### src/rtl/lcd_cmd_engine.sv
// HD44780 write-only command engine: a 4-deep {rs, data} FIFO feeds a timed
// SETUP / PULSE / HOLD / WAIT sequencer that drives the panel pins.
module lcd_cmd_engine #(
  parameter int unsigned SETUP_CYC      = 2,
  parameter int unsigned EN_CYC         = 12,
  parameter int unsigned HOLD_CYC       = 2,
  parameter int unsigned WAIT_CYC       = 2000,
  parameter int unsigned CLEAR_WAIT_CYC = 82000
) (
  input  logic       i_clk,
  input  logic       i_rst,
  input  logic       i_cmd_vld,
  input  logic       i_cmd_rs,
  input  logic [7:0] i_cmd_data,
  input  logic       i_lcd_on,
  output logic       o_cmd_rdy,
  output logic       o_busy,
  output logic [2:0] o_fifo_cnt,
  output logic       o_lcd_on,
  output logic       o_lcd_en,
  output logic       o_lcd_rs,
  output logic       o_lcd_rw,
  output logic [7:0] o_lcd_data
);

  // Phase counter counts down from (phase length - 1), so it must hold the
  // longest phase minus one.
  localparam int unsigned MAX_A   = (SETUP_CYC > EN_CYC) ? SETUP_CYC : EN_CYC;
  localparam int unsigned MAX_B   = (HOLD_CYC > WAIT_CYC) ? HOLD_CYC : WAIT_CYC;
  localparam int unsigned MAX_C   = (MAX_A > MAX_B) ? MAX_A : MAX_B;
  localparam int unsigned MAX_CYC = (MAX_C > CLEAR_WAIT_CYC) ? MAX_C : CLEAR_WAIT_CYC;
  localparam int unsigned CNT_W   = (MAX_CYC > 1) ? $clog2(MAX_CYC) : 1;

  localparam logic [CNT_W-1:0] SETUP_LD = CNT_W'(SETUP_CYC - 1);
  localparam logic [CNT_W-1:0] PULSE_LD = CNT_W'(EN_CYC - 1);
  localparam logic [CNT_W-1:0] HOLD_LD  = CNT_W'(HOLD_CYC - 1);
  localparam logic [CNT_W-1:0] WAIT_LD  = CNT_W'(WAIT_CYC - 1);
  localparam logic [CNT_W-1:0] CLEAR_LD = CNT_W'(CLEAR_WAIT_CYC - 1);

  typedef enum logic [2:0] {
    ST_IDLE,
    ST_SETUP,
    ST_PULSE,
    ST_HOLD,
    ST_WAIT
  } state_t;

  // FIFO state
  logic [8:0]       mem_q [4];
  logic [1:0]       wptr_q;
  logic [1:0]       rptr_q;
  logic [2:0]       cnt_q;
  logic [2:0]       cnt_d;
  logic             push;
  logic             pop;
  logic [8:0]       head;

  // Sequencer state
  state_t           state_q;
  logic [CNT_W-1:0] phase_q;
  logic             phase_done;
  logic             en_q;
  logic             rs_q;
  logic [7:0]       data_q;
  logic             lcd_on_q;
  logic             is_clear;

  // Push is gated by the pre-pop fullness, so a full FIFO rejects a write
  // even in the cycle it is popped.
  assign push       = i_cmd_vld && (cnt_q != 3'd4);
  assign pop        = (state_q == ST_IDLE) && lcd_on_q && (cnt_q != 3'd0);
  assign head       = mem_q[rptr_q];
  assign phase_done = (phase_q == '0);
  // Clear display (0x01) and return home (0x02) need the long execution wait.
  assign is_clear   = !rs_q && ((data_q == 8'h01) || (data_q == 8'h02));

  // Occupancy next-state: simultaneous push and pop leave the count unchanged.
  always_comb begin
    // NOTE: default assignment first so no path through the case infers a latch.
    cnt_d = cnt_q;
    unique case ({push, pop})
      2'b10:   cnt_d = cnt_q + 3'd1;
      2'b01:   cnt_d = cnt_q - 3'd1;
      default: cnt_d = cnt_q;
    endcase
  end

  // FIFO storage write; contents are only meaningful where the count says so.
  // NOTE: the storage array is deliberately not reset -- emptiness is carried
  // by the pointers and count, and leaving the array out of reset lets it map
  // onto plain registers or LUT RAM.
  always_ff @(posedge i_clk) begin
    if (push) mem_q[wptr_q] <= {i_cmd_rs, i_cmd_data};
  end

  // FIFO pointers and occupancy; 2-bit pointers wrap 3 -> 0 naturally.
  always_ff @(posedge i_clk or posedge i_rst) begin
    if (i_rst) begin
      wptr_q <= 2'd0;
      rptr_q <= 2'd0;
      cnt_q  <= 3'd0;
    end else begin
      // NOTE: non-blocking assignments so every register samples pre-edge values.
      if (push) wptr_q <= wptr_q + 2'd1;
      if (pop)  rptr_q <= rptr_q + 2'd1;
      cnt_q <= cnt_d;
    end
  end

  // Command sequencer: pop, then timed setup / enable pulse / hold / exec wait.
  // The phase counter reloads on every state entry and counts down to zero.
  always_ff @(posedge i_clk or posedge i_rst) begin
    if (i_rst) begin
      state_q  <= ST_IDLE;
      phase_q  <= '0;
      en_q     <= 1'b0;
      rs_q     <= 1'b0;
      data_q   <= 8'h00;
      lcd_on_q <= 1'b0;
    end else begin
      lcd_on_q <= i_lcd_on;
      unique case (state_q)
        ST_IDLE: begin
          if (pop) begin
            rs_q    <= head[8];
            data_q  <= head[7:0];
            phase_q <= SETUP_LD;
            state_q <= ST_SETUP;
          end
        end
        ST_SETUP: begin
          if (phase_done) begin
            phase_q <= PULSE_LD;
            en_q    <= 1'b1;
            state_q <= ST_PULSE;
          end else begin
            phase_q <= phase_q - CNT_W'(1);
          end
        end
        ST_PULSE: begin
          if (phase_done) begin
            phase_q <= HOLD_LD;
            en_q    <= 1'b0;
            state_q <= ST_HOLD;
          end else begin
            phase_q <= phase_q - CNT_W'(1);
          end
        end
        ST_HOLD: begin
          if (phase_done) begin
            phase_q <= is_clear ? CLEAR_LD : WAIT_LD;
            state_q <= ST_WAIT;
          end else begin
            phase_q <= phase_q - CNT_W'(1);
          end
        end
        ST_WAIT: begin
          if (phase_done) begin
            state_q <= ST_IDLE;
          end else begin
            phase_q <= phase_q - CNT_W'(1);
          end
        end
        default: begin
          en_q    <= 1'b0;
          state_q <= ST_IDLE;
        end
      endcase
    end
  end

  // Outputs are registers or decodes of registers only.
  assign o_cmd_rdy  = (cnt_q != 3'd4);
  assign o_busy     = (state_q != ST_IDLE) || (cnt_q != 3'd0);
  assign o_fifo_cnt = cnt_q;
  assign o_lcd_on   = lcd_on_q;
  assign o_lcd_en   = en_q;
  assign o_lcd_rs   = rs_q;
  assign o_lcd_rw   = 1'b0;
  assign o_lcd_data = data_q;

endmodule

### config.mk
export PLATFORM = asap7
export DESIGN_NAME = lcd_cmd_engine
export DESIGN_NICKNAME = d
export VERILOG_FILES = /design/src/rtl/lcd_cmd_engine.sv
export SDC_FILE = /design/constraint.sdc
export NUM_CORES = 1
export LEC_CHECK = 0
export ABC_AREA = 0
export BUFFER_PORTS_ARGS = -buffer_cell BUFx2_ASAP7_75t_R
export CAP_MARGIN = 15
export CORE_ASPECT_RATIO = 2
export CORE_MARGIN = 0.5
export CORE_UTILIZATION = 30
export CORNER = WC
export CTS_CLUSTER_DIAMETER = 8
export DETAILED_ROUTE_END_ITERATION = 10
export SYNTH_ARGS = -nofsm -noshare
export SYNTH_HDL_FRONTEND = slang
export SYNTH_SLANG_ARGS = --single-unit
### constraint.sdc
# times in ps, capacitances in fF
create_clock -name i_clk -period 790 [get_ports i_clk]
set_input_delay 158 -clock i_clk [delete_from_list [all_inputs] [get_ports i_clk]]
set_output_delay 158 -clock i_clk [all_outputs]
set_load 5 [all_outputs]
### asap7_excerpts/config.mk
# Excerpt of asap7/config.mk
# A value set with ?= is a default, which the design's own settings replace.
export DONT_USE_CELLS          = *x1p*_ASAP7* *xp*_ASAP7*
export DONT_USE_CELLS          += SDF* ICG*
export PLACE_DENSITY ?= 0.60
export MIN_ROUTING_LAYER       ?= M2
export MIN_CLK_ROUTING_LAYER   ?= M4
export MAX_ROUTING_LAYER       ?= M7
### asap7_excerpts/tech.lef
# Excerpt of asap7/lef/asap7_tech_1x_201209.lef
LAYER M1
  TYPE ROUTING ;
  DIRECTION VERTICAL ;
  PITCH 0.036 ;
  WIDTH 0.018 ;
END M1
LAYER M2
  TYPE ROUTING ;
  DIRECTION HORIZONTAL ;
  WIDTH 0.018 ;
  PITCH 0.045 0.036 ;
END M2
LAYER M3
  TYPE ROUTING ;
  DIRECTION VERTICAL ;
  PITCH 0.036 ;
  WIDTH 0.018 ;
END M3
LAYER M4
  TYPE ROUTING ;
  DIRECTION HORIZONTAL ;
  PITCH 0.048 ;
  WIDTH 0.024 ;
END M4
LAYER M5
  TYPE ROUTING ;
  DIRECTION VERTICAL ;
  PITCH 0.048 ;
  WIDTH 0.024 ;
END M5
LAYER M6
  TYPE ROUTING ;
  DIRECTION HORIZONTAL ;
  PITCH 0.064 ;
  WIDTH 0.032 ;
END M6
LAYER M7
  TYPE ROUTING ;
  DIRECTION VERTICAL ;
  PITCH 0.064 ;
  WIDTH 0.032 ;
  TYPE ROUTING ;
  DIRECTION VERTICAL ;
END M7
# Excerpt of asap7/lef/asap7sc7p5t_28_R_1x_220121a.lef
SITE asap7sc7p5t
  CLASS CORE ;
  SIZE 0.054 BY 0.270 ;
END asap7sc7p5t
### asap7_excerpts/setRC.tcl
# Excerpt of asap7/setRC.tcl
# kohm/um and fF/um, for estimates until the routed wires are extracted.
set_layer_rc -layer M2 -resistance 4.62311E-02 -capacitance 1.84542E-01
set_layer_rc -layer M3 -resistance 3.63251E-02 -capacitance 1.53955E-01
set_layer_rc -layer M4 -resistance 2.03083E-02 -capacitance 1.89434E-01
set_layer_rc -layer M5 -resistance 1.93005E-02 -capacitance 1.71593E-01
set_layer_rc -layer M6 -resistance 1.18619E-02 -capacitance 1.76146E-01
set_layer_rc -layer M7 -resistance 1.25311E-02 -capacitance 1.47030E-01
set_wire_rc -signal -resistance 3.23151E-02 -capacitance 1.73323E-01
set_wire_rc -clock -resistance 5.13971E-02 -capacitance 1.44549E-01
### asap7_excerpts/cells.lib
/* Parts of the Liberty data used for synthesis and timing (excerpt, values as in the source).
   Cells: for some kinds of gate, the type with the most instances after synthesis (run 1). Some
   cells of the worst setup path after layout (run 1) are included. Some of that path's arcs have
   their delay table, with only the index points near the path's slews and loads. Where several
   tables fit an arc's edges, the slowest sets its delay; tables that set no delay on this path are
   left out. Units and nominal conditions, the same in each file, are given once. Everything else is
   left out. */
/* asap7/lib/NLDM/asap7sc7p5t_AO_RVT_SS_nldm_211120.lib.gz */
library (asap7sc7p5t_AO_RVT_SS_nldm_211120) {
  delay_model : table_lookup;
  capacitive_load_unit (1,ff);
  leakage_power_unit : "1pW";
  time_unit : "1ps";
  voltage_unit : "1V";
  nom_temperature : 100;
  nom_voltage : 0.63;
  operating_conditions (PVT_0P63V_100C) {
    process : 1;
    temperature : 100;
    voltage : 0.63;
  }
  lu_table_template (delay_template_7x7_x1) {
    variable_1 : input_net_transition;
    variable_2 : total_output_net_capacitance;
  }
  cell (AO21x1_ASAP7_75t_R) {
    area : 0.08748;
    leakage_power () {
      value : 1595.57;
    }
    pin (Y) {
      direction : output;
      function : "(A1 * A2) + (B)";
    }
    pin (A1) {
      direction : input;
      capacitance : 0.514506;
    }
    pin (A2) {
      direction : input;
      capacitance : 0.528252;
    }
    pin (B) {
      direction : input;
      capacitance : 0.529141;
    }
  }
  cell (AO32x1_ASAP7_75t_R) {
    area : 0.11664;
    pin (Y) {
      direction : output;
      function : "(A1 * A2 * A3) + (B1 * B2)";
      timing () {
        related_pin : "A2";
        timing_sense : positive_unate;
        timing_type : combinational;
        when : "(A1 * A3 * B1 * !B2)";
        cell_rise (delay_template_7x7_x1) {
          index_1 ("40, 80");
          index_2 ("2.88, 5.76");
          values ( \
            "57.7068, 76.7396", \
            "65.9371, 85.0961" \
          );
        }
      }
    }
    pin (A1) {
      direction : input;
      capacitance : 0.466978;
    }
    pin (A2) {
      direction : input;
      capacitance : 0.382854;
    }
    pin (A3) {
      direction : input;
      capacitance : 0.431154;
    }
    pin (B1) {
      direction : input;
      capacitance : 0.415392;
    }
    pin (B2) {
      direction : input;
      capacitance : 0.373094;
    }
  }
  cell (AOI21x1_ASAP7_75t_R) {
    area : 0.11664;
    pin (Y) {
      direction : output;
      function : "(!A1 * !B) + (!A2 * !B)";
      timing () {
        related_pin : "B";
        timing_sense : negative_unate;
        timing_type : combinational;
        when : "(A1 * !A2)";
        cell_rise (delay_template_7x7_x1) {
          index_1 ("20, 40, 80");
          index_2 ("0.36, 0.72, 1.44");
          values ( \
            "17.0664, 19.4792, 24.1901", \
            "21.4104, 24.5949, 30.3571", \
            "26.7855, 31.1011, 38.696" \
          );
        }
      }
    }
    pin (A1) {
      direction : input;
      capacitance : 1.02945;
    }
    pin (A2) {
      direction : input;
      capacitance : 0.885352;
    }
    pin (B) {
      direction : input;
      capacitance : 1.06635;
    }
  }
}
/* asap7/lib/NLDM/asap7sc7p5t_INVBUF_RVT_SS_nldm_220122.lib.gz */
library (asap7sc7p5t_INVBUF_RVT_SS_nldm_211120) {
  cell (INVx1_ASAP7_75t_R) {
    area : 0.04374;
    leakage_power () {
      value : 707.158;
    }
    pin (Y) {
      direction : output;
      function : "!A";
    }
    pin (A) {
      direction : input;
      capacitance : 0.578766;
    }
  }
}
/* asap7/lib/NLDM/asap7sc7p5t_OA_RVT_SS_nldm_211120.lib.gz */
library (asap7sc7p5t_OA_RVT_SS_nldm_211120) {
  lu_table_template (delay_template_7x7_x1) {
    variable_1 : input_net_transition;
    variable_2 : total_output_net_capacitance;
  }
  cell (OAI21x1_ASAP7_75t_R) {
    area : 0.11664;
    pin (Y) {
      direction : output;
      function : "(!A1 * !A2) + (!B)";
      timing () {
        related_pin : "A2";
        timing_sense : negative_unate;
        timing_type : combinational;
        cell_fall (delay_template_7x7_x1) {
          index_1 ("80, 160");
          index_2 ("11.52, 23.04");
          values ( \
            "78.3975, 128.618", \
            "98.4103, 150.549" \
          );
        }
      }
    }
    pin (A1) {
      direction : input;
      capacitance : 1.02824;
    }
    pin (A2) {
      direction : input;
      capacitance : 0.874367;
    }
    pin (B) {
      direction : input;
      capacitance : 1.16756;
    }
  }
}
/* asap7/lib/NLDM/asap7sc7p5t_SEQ_RVT_SS_nldm_220123.lib */
library (asap7sc7p5t_SEQ_RVT_SS_nldm_220123) {
  lu_table_template (delay_template_7x7) {
    variable_1 : input_net_transition;
    variable_2 : total_output_net_capacitance;
  }
  cell (DFFASRHQNx1_ASAP7_75t_R) {
    area : 0.37908;
    leakage_power () {
      value : 4004.39;
    }
    pin (QN) {
      direction : output;
      function : "IQN";
      timing () {
        related_pin : "CLK";
        timing_sense : non_unate;
        timing_type : rising_edge;
        cell_rise (delay_template_7x7) {
          index_1 ("20, 40");
          index_2 ("2.88, 5.76");
          values ( \
            "102.605, 124.919", \
            "109.524, 131.846" \
          );
        }
      }
    }
    pin (CLK) {
      direction : input;
      capacitance : 0.433982;
    }
    pin (D) {
      direction : input;
      capacitance : 0.527811;
    }
    pin (RESETN) {
      direction : input;
      capacitance : 0.704025;
    }
    pin (SETN) {
      direction : input;
      capacitance : 1.02641;
    }
    ff (IQN,IQNN) {
      clear : "!SETN";
      clocked_on : "CLK";
      next_state : "!D";
      preset : "!RESETN";
    }
  }
}
/* asap7/lib/NLDM/asap7sc7p5t_SIMPLE_RVT_SS_nldm_211120.lib.gz */
library (asap7sc7p5t_SIMPLE_RVT_SS_nldm_211120) {
  lu_table_template (delay_template_7x7_x1) {
    variable_1 : input_net_transition;
    variable_2 : total_output_net_capacitance;
  }
  cell (AND5x2_ASAP7_75t_R) {
    area : 0.2916;
    pin (Y) {
      direction : output;
      function : "(A * B * C * D * E)";
      timing () {
        related_pin : "D";
        timing_sense : positive_unate;
        timing_type : combinational;
        cell_rise (delay_template_7x7_x1) {
          index_1 ("20, 40, 80, 160");
          index_2 ("5.76, 11.52");
          values ( \
            "77.0721, 97.7209", \
            "81.3742, 102.07", \
            "88.4085, 109.119", \
            "98.5845, 119.912" \
          );
        }
      }
    }
    pin (A) {
      direction : input;
      capacitance : 0.930814;
    }
    pin (B) {
      direction : input;
      capacitance : 0.885103;
    }
    pin (C) {
      direction : input;
      capacitance : 0.912315;
    }
    pin (D) {
      direction : input;
      capacitance : 0.881985;
    }
    pin (E) {
      direction : input;
      capacitance : 0.86807;
    }
  }
  cell (NAND2x1_ASAP7_75t_R) {
    area : 0.08748;
    leakage_power () {
      value : 1019.9;
    }
    pin (Y) {
      direction : output;
      function : "(!A) + (!B)";
    }
    pin (A) {
      direction : input;
      capacitance : 0.924899;
    }
    pin (B) {
      direction : input;
      capacitance : 0.924444;
    }
  }
  cell (NOR2x1_ASAP7_75t_R) {
    area : 0.08748;
    leakage_power () {
      value : 1352.53;
    }
    pin (Y) {
      direction : output;
      function : "(!A * !B)";
    }
    pin (A) {
      direction : input;
      capacitance : 0.940205;
    }
    pin (B) {
      direction : input;
      capacitance : 0.955654;
    }
  }
}
The excerpt's cells in the synthesized netlist (run 1)
Instances and area
  AO21x1: count 50, area of all instances 4.374 µm²
  NOR2x1: count 42, area of all instances 3.674 µm²
  DFFASRHQNx1: count 38, area of all instances 14.405 µm²
  INVx1: count 31, area of all instances 1.356 µm²
  NAND2x1: count 26, area of all instances 2.274 µm²
  AOI21x1: count 16, area of all instances 1.866 µm²
  OAI21x1: count 9, area of all instances 1.050 µm²
  AO32x1: count 4, area of all instances 0.467 µm²
  AND5x2: count 2, area of all instances 0.583 µm²
  types not in the excerpt (21): count 167, area of all instances 24.115 µm²
  total: count 385, area of all instances 54.165 µm²

Slew, load and delay along the final worst setup path (run 1)
With extracted wires. A load is pins plus wire; the timer also models wire resistance, so a delay can differ from the table's value at that load.
Start of the path
  path kind: register to register
  clock arrival at the launching flip-flop: 91.8 ps
Arcs
  DFFASRHQNx1: arc CLK to QN, transitions rise to rise, input wire delay 0.0 ps, input slew 36.7 ps, fanout 5, output load 4.32 fF, arc delay 119.3 ps
  AND5x2: arc C to Y, transitions rise to rise, input wire delay 0.3 ps, input slew 84.3 ps, fanout 5, output load 3.46 fF, arc delay 78.9 ps
  AND5x2: arc D to Y, transitions rise to rise, input wire delay 0.3 ps, input slew 40.5 ps, fanout 9, output load 5.87 fF, arc delay 81.5 ps
  AO32x1: arc A2 to Y, transitions rise to rise, input wire delay 0.6 ps, input slew 58.0 ps, fanout 6, output load 4.94 fF, arc delay 74.8 ps
  OAI21x1: arc A2 to Y, transitions rise to fall, input wire delay 0.4 ps, input slew 81.6 ps, fanout 16, output load 14.43 fF, arc delay 90.4 ps
  OA211x2: arc C to Y, transitions fall to fall, input wire delay 1.2 ps, input slew 158.1 ps, fanout 1, output load 1.12 fF, arc delay 107.0 ps
  AOI21x1: arc B to Y, transitions fall to rise, input wire delay 0.1 ps, input slew 26.7 ps, fanout 1, output load 0.61 fF, arc delay 20.4 ps
End of the path
  data arrival time: 667.1 ps
  data required time: 851.6 ps
  slack: 184.5 ps

==> results of run 1 <==
-- cell type report --
cell class / count / area (um^2)
Clock buffer: 10 / 1.035
Clock inverter: 6 / 0.6124
Fill cell: 895 / 117.0
Inverter: 31 / 1.371
Multi-Input combinational cell: 253 / 25.72
Sequential cell: 74 / 24.90
Tap cell: 140 / 4.082
Tie cell: 39 / 1.706
Timing Repair Buffer: 30 / 2.187
-- worst max-delay path, stage by stage (launching register included) --
cell	delay, ps
DFFASRHQNx1	119
AND5x2	79
AND5x2	82
AO32x1	75
OAI21x1	90
OA211x2	107
AOI21x1	20
-- cells in the final DEF, fill, tap and decap left out, types with 8 or more instances in the layout --
cell type	Yosys	routed
AND2x2	19	19
AND3x1	18	18
AND4x1	12	12
AO21x1	50	50
AO221x1	8	8
AOI21x1	16	16
BUFx2	18	30
BUFx4	0	9
DFFASRHQNx1	38	38
DFFHQNx1	36	36
INVx1	31	30
NAND2x1	26	26
NOR2x1	42	42
OA21x2	11	11
OAI21x1	9	9
TIEHIx1	1	38
-- power groups by stage --
stage,Combinational [mW],Clock [mW],Sequential [mW]
global route,0.254,0.0593,0.193
finish,0.241,0.0557,0.190
CTS,0.242,0.0565,0.190
floorplan,0.227,0,0.186
global placement,0.241,0,0.193
detailed placement,0.241,0,0.194
-- cell families after synthesis --
family / count (synthesis) / share of synthesized area (%)
AND/OR/NAND/NOR: 131 / 22.45
AO/OA/AOI/OAI: 109 / 21.18
flip-flops: 74 / 45.98
buffers and inverters: 56 / 6.380
XOR/XNOR: 13 / 3.849
other: 2 / 0.1615
-- routing by layer --
metal | routed length, um | up-vias | global-route usage (%) | part of all wire [%]
M3 | 436 | 134 | 10.06 | 47
M5 | 23 | 0 | 2.138 | 2.5
M1 | - | 1376 | - | -
M6 | 0 | 0 | 0 | 0
M4 | 47 | 14 | 1.351 | 5.1
M7 | 0 | - | 0 | 0
M2 | 419 | 1907 | 14.63 | 45
-- worst paths after layout --
path	to	slack, ps	depth (start not counted)
worst max-delay path	phase_q[10]$_DFFE_PP0P_	184	6
worst min-delay path	o_lcd_on$_DFF_PP0_	62	1
worst max register to register	phase_q[10]$_DFFE_PP0P_	184	6
worst min register to register	phase_q[6]$_DFFE_PP0P_	91	1
max in group asynchronous	phase_q[12]$_DFFE_PP0P_	605	2
min in group asynchronous	phase_q[16]$_DFFE_PP0P_	126	2
-- registers in the layout (all words and copies together) (netlist names) --
signal,count
o_lcd_on,1
o_fifo_cnt,3
wptr_q,2
phase_q,17
rptr_q,2
o_lcd_data,8
o_lcd_rs,1
state_q,3
o_lcd_en,1
mem_q,36
-- metrics by stage --
stage / total power [mW] / instance area [um^2] / worst slack (ps) / util, % / hold slack (ps)
floorplan: 0.4127 / 55.78 / 276.6 / - / 85.40
global placement: 0.4340 / 59.97 / 197.1 / 33.58 / 91.24
detailed placement: 0.4349 / 59.97 / 187.6 / 33.58 / 91.16
CTS: 0.4892 / 61.62 / 184.5 / 34.50 / 58.97
global route: 0.5070 / 61.62 / 162.0 / 34.50 / 53.92
finish: 0.4866 / 61.62 / 184.5 / 34.50 / 61.57
==> results.sh, run 1 <==
export IMPL_clkPwrFrac_pct=11.5
export IMPL_grt_max_degree=39
export IMPL_ctsHtreeMaxLevel=3
export IMPL_reg2reg_from="phase_q[2]$_DFFE_PP0P_"
export IMPL_fin_crit_ps=605.5
export IMPL_cts_buffers=9
export IMPL_insertedDiodeCount=0
export IMPL_required_ps=852
export IMPL_clkSinkCount=74
export IMPL_area_growth_synth_to_final_pct=13.75
export IMPL_drt_total_wl_um=926
export IMPL_die_height_um=20.00
export IMPL_seqPwrFrac_pct=39.1
export IMPL_synth_seq_cells=74
export IMPL_cts_tree="done"
export IMPL_nets=451
export IMPL_drcViolationCount=0
export IMPL_finalHoldViolCount=0
export IMPL_viasPerCell=5.885
export IMPL_power_density_mw_per_mm2=7898
export IMPL_cts_setup_buffers=0
export IMPL_initial_core_util_pct=30.33
export IMPL_startpoint_type="register"
export IMPL_final_cells=583
export IMPL_synth_cell_type_count=30
export IMPL_syn_inst=385
export IMPL_setup_worst_path_class="reg -> reg"
export IMPL_grt_overflow_total=0
export IMPL_numPlacedInstances=567
export IMPL_yosysMostFrequentCell="AO21x1"
export IMPL_min_from="i_lcd_on"
export IMPL_dpl_hpwl_um=653.8
export IMPL_dieArea_um2=210.0
export IMPL_cp_max_fo=16
export IMPL_max_slew_margin_rel_pct=19.43
export IMPL_ir_worst_vdd_mv=1.938
export IMPL_gp_congestion=0.5114
export IMPL_slew_violations=0
export IMPL_grt_pass1_vias=3183
export IMPL_core_um2=178.6
export IMPL_leakage_nw=546.3
export IMPL_worstMarginPinSlew_ps=257.8
export IMPL_p_switching_mw=0.1944
export IMPL_async_flop_share_pct=51.35
export IMPL_dieWidth_um=10.50
export IMPL_cts_buffer_depth=2
export IMPL_combPwrFrac_pct=49.5
export IMPL_tns_ps=0
export IMPL_via_count=3431
export IMPL_drt_first_pass_iters=4
export IMPL_swShare_pct=39.96
export IMPL_clkLatencyLatePin_ps=94
export IMPL_synth_area_leaders="DFFASRHQNx1 27%, DFFHQNx1 19%, AO21x1 8.1%"
export IMPL_period_share_pct=76.65
export IMPL_synth_top_cells_by_count="50 x AO21x1, 42 x NOR2x1, 38 x DFFASRHQNx1"
export IMPL_cap_violations=0
export IMPL_wl_per_cell_um=1.588
export IMPL_fin_skew_ps=7.575
export IMPL_synthFlopType="DFFASRHQNx1"
export IMPL_setup_violations=0
export IMPL_grtUsageTotal_pct=5.691
export IMPL_synth_area_leader_cell="DFFASRHQNx1"
export IMPL_outcome="completed"
export IMPL_netlist_area_um2=54.17
export IMPL_rsz0062_at_grt="false"
export IMPL_ant_nets=0
export IMPL_cp_startpoint="phase_q[2]$_DFFE_PP0P_"
export IMPL_clkSlewWorstSetupHoldPaths_ps=37
export IMPL_cp_arrival_ps=667
export IMPL_yosysWarnings=1
export IMPL_max_freq_ghz=1.652
export IMPL_cts_hold_buf=0
export IMPL_post_cts_resized=0
export IMPL_drtIter0Drc=69
export IMPL_grt_pass1_wl_um=1537
export IMPL_yosysSeqAreaShare_pct=45.98
export IMPL_netlist_area_leader_share_pct=26.59
export IMPL_clock_root_buffer="BUFx4"
export IMPL_avgSynthCellArea_um2=0.1407
export IMPL_endpoint_kind="register"
export IMPL_p_int_mw=0.2916
export IMPL_hold_path_class="in -> reg"
export IMPL_pin_count=30
export IMPL_drive_above_1_share_pct=22.80
export IMPL_rows=70
export IMPL_port_buffers=28
No activity file was read; power rests on OpenSTA's default activity.
==> inputs of run 2 (changes only) <==
- ABC_AREA: 0 -> 1
- clock period: 790 -> 560 ps (I/O delays scaled with it)
==> results.sh, run 2 <==
export IMPL_core_um2=190.0
export IMPL_insertedDiodeCount=0
export IMPL_async_flop_share_pct=51.35
export IMPL_largest_register="mem_q"
export IMPL_seqPwrFrac_pct=34.3
export IMPL_slew_violations=0
export IMPL_netlist_area_um2=58.22
export IMPL_grt_pass1_wl_um=1734
export IMPL_synthFlopType="DFFASRHQNx1"
export IMPL_initial_core_util_pct=30.64
export IMPL_grt_overflow_total=0
export IMPL_final_cells=652
export IMPL_seqCellArea_um2=24.90
export IMPL_avgSynthCellArea_um2=0.1329
export IMPL_nets=516
export IMPL_num_fill_cells=950
export IMPL_reg2regPathDepth=9
export IMPL_p_switching_mw=0.3030
export IMPL_layout_common_cells="75 x NAND2x1, 54 x INVx1, 48 x OA21x2"
export IMPL_r2r_slack_ps=55
export IMPL_clock_root_buffer="BUFx4"
export IMPL_clkSlewWorstSetupHoldPaths_ps=41
export IMPL_yosysSeqAreaShare_pct=42.77
export IMPL_drtIter0Drc=47
export IMPL_synth_top_cells_by_count="75 x NAND2x1, 55 x INVx1, 48 x OA21x2"
export IMPL_largest_reg_flops=36
export IMPL_finalHoldViolCount=0
export IMPL_ant_nets=0
export IMPL_post_cts_resized=0
export IMPL_m3_length_um=647
export IMPL_syn_inst=438
export IMPL_drt_first_pass_iters=2
export IMPL_synth_cell_type_count=31
export IMPL_synth_seq_cells=74
export IMPL_yosysWarnings=1
export IMPL_fin_crit_ps=511.8
export IMPL_setup_violations=0
export IMPL_final_util_pct=35.47
export IMPL_clkLatencyLatePin_ps=96
export IMPL_drt_total_wl_um=1055
export IMPL_grtUsageTotal_pct=6.094
export IMPL_synth_area_leaders="DFFASRHQNx1 25%, DFFHQNx1 18%, NAND2x1 11%"
export IMPL_max_slew_margin_rel_pct=17.01
export IMPL_period_share_pct=91.40
export IMPL_dpl_hpwl_um=813.9
export IMPL_pin_count=30
export IMPL_cts_tree="done"
export IMPL_drcViolationCount=0
export IMPL_cts_buffers=9
export IMPL_endpoint_kind="output pin"
export IMPL_fin_skew_ps=8.760
export IMPL_dieArea_um2=224.6
export IMPL_drive_above_1_share_pct=28.54
export IMPL_clkPwrFrac_pct=13.9
export IMPL_cts_setup_buffers=0
export IMPL_cp_max_fo=4
export IMPL_port_buffers=28
export IMPL_cp_arrival_ps=400
export IMPL_wl_m4_um=27
export IMPL_clkSinkCount=74
export IMPL_cap_violations=0
export IMPL_viasPerCell=5.523
export IMPL_cts_buffer_depth=2
export IMPL_grt_max_degree=39
export IMPL_via_count=3601
export IMPL_combPwrFrac_pct=51.8
export IMPL_netlist_area_leader_share_pct=24.74
export IMPL_area_growth_synth_to_final_pct=15.78
export IMPL_worstMarginPinSlew_ps=265.6
export IMPL_swShare_pct=39.96
export IMPL_ctsHtreeMaxLevel=3
export IMPL_rsz0062_at_grt="false"
export IMPL_max_freq_ghz=1.954
export IMPL_numPlacedInstances=636
export IMPL_power_density_mw_per_mm2=11250
export IMPL_gp_congestion=0.5619
export IMPL_rows=72
export IMPL_multiInputGateArea_um2=29.00
export IMPL_ir_worst_vdd_mv=2.431
export IMPL_p_int_mw=0.4546
export IMPL_startpoint_type="register"
export IMPL_grt_pass1_vias=3670
export IMPL_final_common_cell="NAND2x1"
export IMPL_synth_area_leader_cell="DFFASRHQNx1"
export IMPL_tns_ps=0
export IMPL_required_ps=448
export IMPL_yosysMostFrequentCell="NAND2x1"
export IMPL_hold_path_class="in -> reg"
export IMPL_die_height_um=20.70
export IMPL_cts_hold_buf=0
export IMPL_setup_worst_path_class="reg -> out"
export IMPL_whs_path_depth=1
export IMPL_wirelength_m2_um=338
export IMPL_outcome="completed"
export IMPL_leakage_nw=640.8
export IMPL_dieWidth_um=10.85
export IMPL_wl_per_cell_um=1.618
export IMPL_whs_ps=17.09
run 2: final cells by class:
class / instances / share of cell area (%)
Multi-Input combinational cell: 284 / 43.02
Sequential cell: 74 / 36.95
Tap cell: 144 / 6.230
Inverter: 61 / 4.110
Timing Repair Buffer: 34 / 3.699
Clock buffer: 15 / 3.353
Tie cell: 39 / 2.531
Clock inverter: 1 / 0.1082
run 2: cell families after synthesis:
family / count (synthesis) / synth area share [%]
buffers and inverters: 78 / 7.263
XOR/XNOR: 13 / 3.581
AND/OR/NAND/NOR: 158 / 25.29
AO/OA/AOI/OAI: 113 / 20.94
flip-flops: 74 / 42.77
other: 2 / 0.1503
run 2: path summary, 6_finish.rpt:
path | start | to
max | state_q[1]$_DFFE_PP0P_ | o_busy
min | i_lcd_on | o_lcd_on$_DFF_PP0_
max reg2reg | phase_q[5]$_DFFE_PP0P_ | phase_q[15]$_DFFE_PP0P_
min reg2reg | phase_q[15]$_DFFE_PP0P_ | phase_q[15]$_DFFE_PP0P_
max in group asynchronous | i_rst | o_lcd_data[1]$_DFFE_PP0P_
min in group asynchronous | i_rst | phase_q[3]$_DFFE_PP0P_
run 2: metrics by stage:
| stage | total power [mW] | setup WS, ps | area, um^2 |
|---|---|---|---|
| floorplan | 0.6095 | 101.2 | 59.84 |
| global placement | 0.6545 | 69.10 | 65.07 |
| detailed placement | 0.6589 | 60.20 | 65.07 |
| CTS | 0.7635 | 43.75 | 67.40 |
| global route | 0.7893 | 27.97 | 67.40 |
| finish | 0.7582 | 48.19 | 67.40 |
run 2: worst max-delay path, cell delays in order, from the launching register on:
cell and delay (ps):
DFFASRHQNx1 106, INVx1 38, NOR2x1 34, INVx2 27, OR4x1 55, BUFx2 44
run 2: layer usage:
| layer | global-route usage (%) | vias to the layer above | share of wire [%] |
|---|---|---|---|
| M5 | 2.659 | 0 | 4.0 |
| M7 | 0 | - | 0 |
| M6 | 0 | 0 | 0 |
| M2 | 10.09 | 1999 | 32 |
| M4 | 1.249 | 41 | 2.6 |
| M1 | - | 1474 | - |
| M3 | 15.07 | 87 | 61 |
run 2: power groups by stage:
stage / Combinational, mW / Sequential [mW] / Clock, mW
CTS: 0.396 / 0.261 / 0.107
global route: 0.414 / 0.265 / 0.110
global placement: 0.391 / 0.264 / 0
finish: 0.393 / 0.260 / 0.105
detailed placement: 0.394 / 0.265 / 0
floorplan: 0.352 / 0.257 / 0
==> inputs of run 3 (changes only) <==
- ABC_AREA: 1 -> unset
- CAP_MARGIN: 15 -> 20
==> results.sh, run 3 (same netlist as run 1, synthesis figures left out) <==
export IMPL_leakage_nw=571.7
export IMPL_seqCellArea_um2=24.90
export IMPL_cts_buffers=9
export IMPL_cpPeakStageDelay_ps=108
export IMPL_largest_reg_flops=36
export IMPL_cp_max_fo=9
export IMPL_core_um2=178.6
export IMPL_grt_pass1_vias=3256
export IMPL_clkSlewWorstSetupHoldPaths_ps=37
export IMPL_power_density_mw_per_mm2=11340
export IMPL_startpoint_type="register"
export IMPL_multiInputGateArea_um2=25.72
export IMPL_clock_root_buffer="BUFx4"
export IMPL_drtIter0Drc=106
export IMPL_slew_violations=0
export IMPL_area_growth_synth_to_final_pct=16.39
export IMPL_cts_hold_buf=0
export IMPL_cpMaxStageDelayCell="DFFASRHQNx1"
export IMPL_viasPerCell=5.970
export IMPL_outcome="completed"
export IMPL_die_height_um=20.00
export IMPL_cp_startpoint="phase_q[1]$_DFFE_PP0P_"
export IMPL_ant_nets=0
export IMPL_insertedDiodeCount=0
export IMPL_clkLatencyLatePin_ps=93
export IMPL_setup_violations=0
export IMPL_cts_tree="done"
export IMPL_path_cells="AND5x2 > AND5x2 > AO32x1 > OAI21x1 > OA211x2 > AOI21x1"
export IMPL_tns_ps=0
export IMPL_cap_violations=0
export IMPL_layout_common_cells="50 x AO21x1, 42 x NOR2x1, 38 x DFFASRHQNx1, 38 x TIEHIx1, 37 x BUFx2"
export IMPL_critical_path_endpoint="phase_q[8]$_DFFE_PP0P_"
export IMPL_grtUsageTotal_pct=5.872
export IMPL_grt_pass1_wl_um=1575
export IMPL_num_fill_cells=901
export IMPL_via_count=3528
export IMPL_hold_path_class="in -> reg"
export IMPL_whs_ps=14.71
export IMPL_fin_crit_ps=520.7
export IMPL_required_ps=622
export IMPL_drcViolationCount=0
export IMPL_rsz0062_at_grt="false"
export IMPL_max_freq_ghz=1.921
export IMPL_r2r_end="phase_q[8]$_DFFE_PP0P_"
export IMPL_r2r_slack_ps=39
export IMPL_ir_worst_vdd_mv=2.654
export IMPL_pre_cts_slack_ps=45.87
export IMPL_period_share_pct=92.97
export IMPL_cts_setup_buffers=0
export IMPL_dieArea_um2=210.0
export IMPL_worstMarginPinSlew_ps=254.2
export IMPL_gp_congestion=0.5288
export IMPL_dpl_cell_area_um2=60.64
export IMPL_crit_top_cell="AND5x2"
export IMPL_final_common_cell="AO21x1"
export IMPL_setup_slack_ps=39.35
export IMPL_drive_above_1_share_pct=24.17
export IMPL_dpl_hpwl_um=673.9
export IMPL_finalHoldViolCount=0
export IMPL_pin_count=30
export IMPL_drt_total_wl_um=960
export IMPL_largest_register="mem_q"
export IMPL_cts_buffer_depth=2
export IMPL_wl_per_cell_um=1.624
export IMPL_endpoint_kind="register"
export IMPL_reg2regPathDepth=6
export IMPL_grt_max_degree=39
export IMPL_clkSinkCount=74
export IMPL_nets=459
export IMPL_initial_core_util_pct=30.33
export IMPL_port_buffers=28
export IMPL_dieWidth_um=10.50
export IMPL_setup_worst_path_class="reg -> reg"
export IMPL_reg2reg_from="phase_q[1]$_DFFE_PP0P_"
export IMPL_grt_overflow_total=0
export IMPL_fin_area_um2=63.04
export IMPL_max_slew_margin_rel_pct=20.55
export IMPL_ctsHtreeMaxLevel=3
export IMPL_post_cts_resized=0
export IMPL_cp_arrival_ps=583
export IMPL_rows=70
export IMPL_drt_first_pass_iters=4
export IMPL_fin_skew_ps=7.263
-- run 3: changes by cell type in the layout (fill, tap and decap cells not counted), moves of 6 or more --
cell and change:
NAND2x1 -49, OA21x2 -37, AO21x1 +30, INVx1 -24, AND3x1 +13, AND4x1 +11, OAI21x1 -11, AND2x2 +8
AO221x1 +8, NAND2x2 -7, INVx2 -6, OR3x1 -6
-- run 3: metal layers --
metal | global-route usage [%] | routed length, um | vias to the layer above
M3 | 10.66 | 457 | 151
M5 | 2.386 | 28 | 0
M4 | 1.293 | 55 | 22
M6 | 0 | 0 | 0
M7 | 0 | 0 | -
M2 | 14.65 | 419 | 1963
M1 | - | - | 1392
-- run 3: worst max-delay path: cells and delay by family (launching register included) --
family	cells	cell delay (ps)
compound gates	4	222
simple gates	2	157
flops	1	108
-- run 3: how the worst min path moves through the flow --
stage | start | to | slack, ps | cells after the start
floorplan | phase_q[6]$_DFFE_PP0P_ | phase_q[6]$_DFFE_PP0P_ | 85 | 1
global placement | phase_q[9]$_DFFE_PP0P_ | phase_q[9]$_DFFE_PP0P_ | 92 | 1
detailed placement | phase_q[9]$_DFFE_PP0P_ | phase_q[9]$_DFFE_PP0P_ | 93 | 1
CTS | i_lcd_on | o_lcd_on$_DFF_PP0_ | 12 | 1
global route | i_lcd_on | o_lcd_on$_DFF_PP0_ | 8 | 1
finish | i_lcd_on | o_lcd_on$_DFF_PP0_ | 15 | 1
-- run 3: through the flow --
stage	total power, mW	instances	util, %
4_1_cts	0.7193	591	35.30
6_report	0.7151	591	35.30
3_5_place_dp	0.6205	575	33.95
5_1_grt	0.7439	591	35.30
3_3_place_gp	0.6184	575	33.95
2_1_floorplan	0.5820	422	-
-- run 3: layout make-up --
type / count / share of cell area, %
clock buffers: 12 / 2.960
clock inverters: 4 / 0.8557
inverters: 31 / 2.174
multi-input cells: 253 / 40.80
flip-flops and latches: 74 / 39.50
well taps: 140 / 6.475
tie cells: 39 / 2.706
repair buffers: 38 / 4.533
-- run 3: report_power, final --
group | switching [mW] | leakage (nW) | total [mW] | internal [mW]
combinational | 0.177 | 337 | 0.349 | 0.172
sequential | 0.0522 | 194 | 0.266 | 0.214
clock | 0.0453 | 40.7 | 0.100 | 0.0548
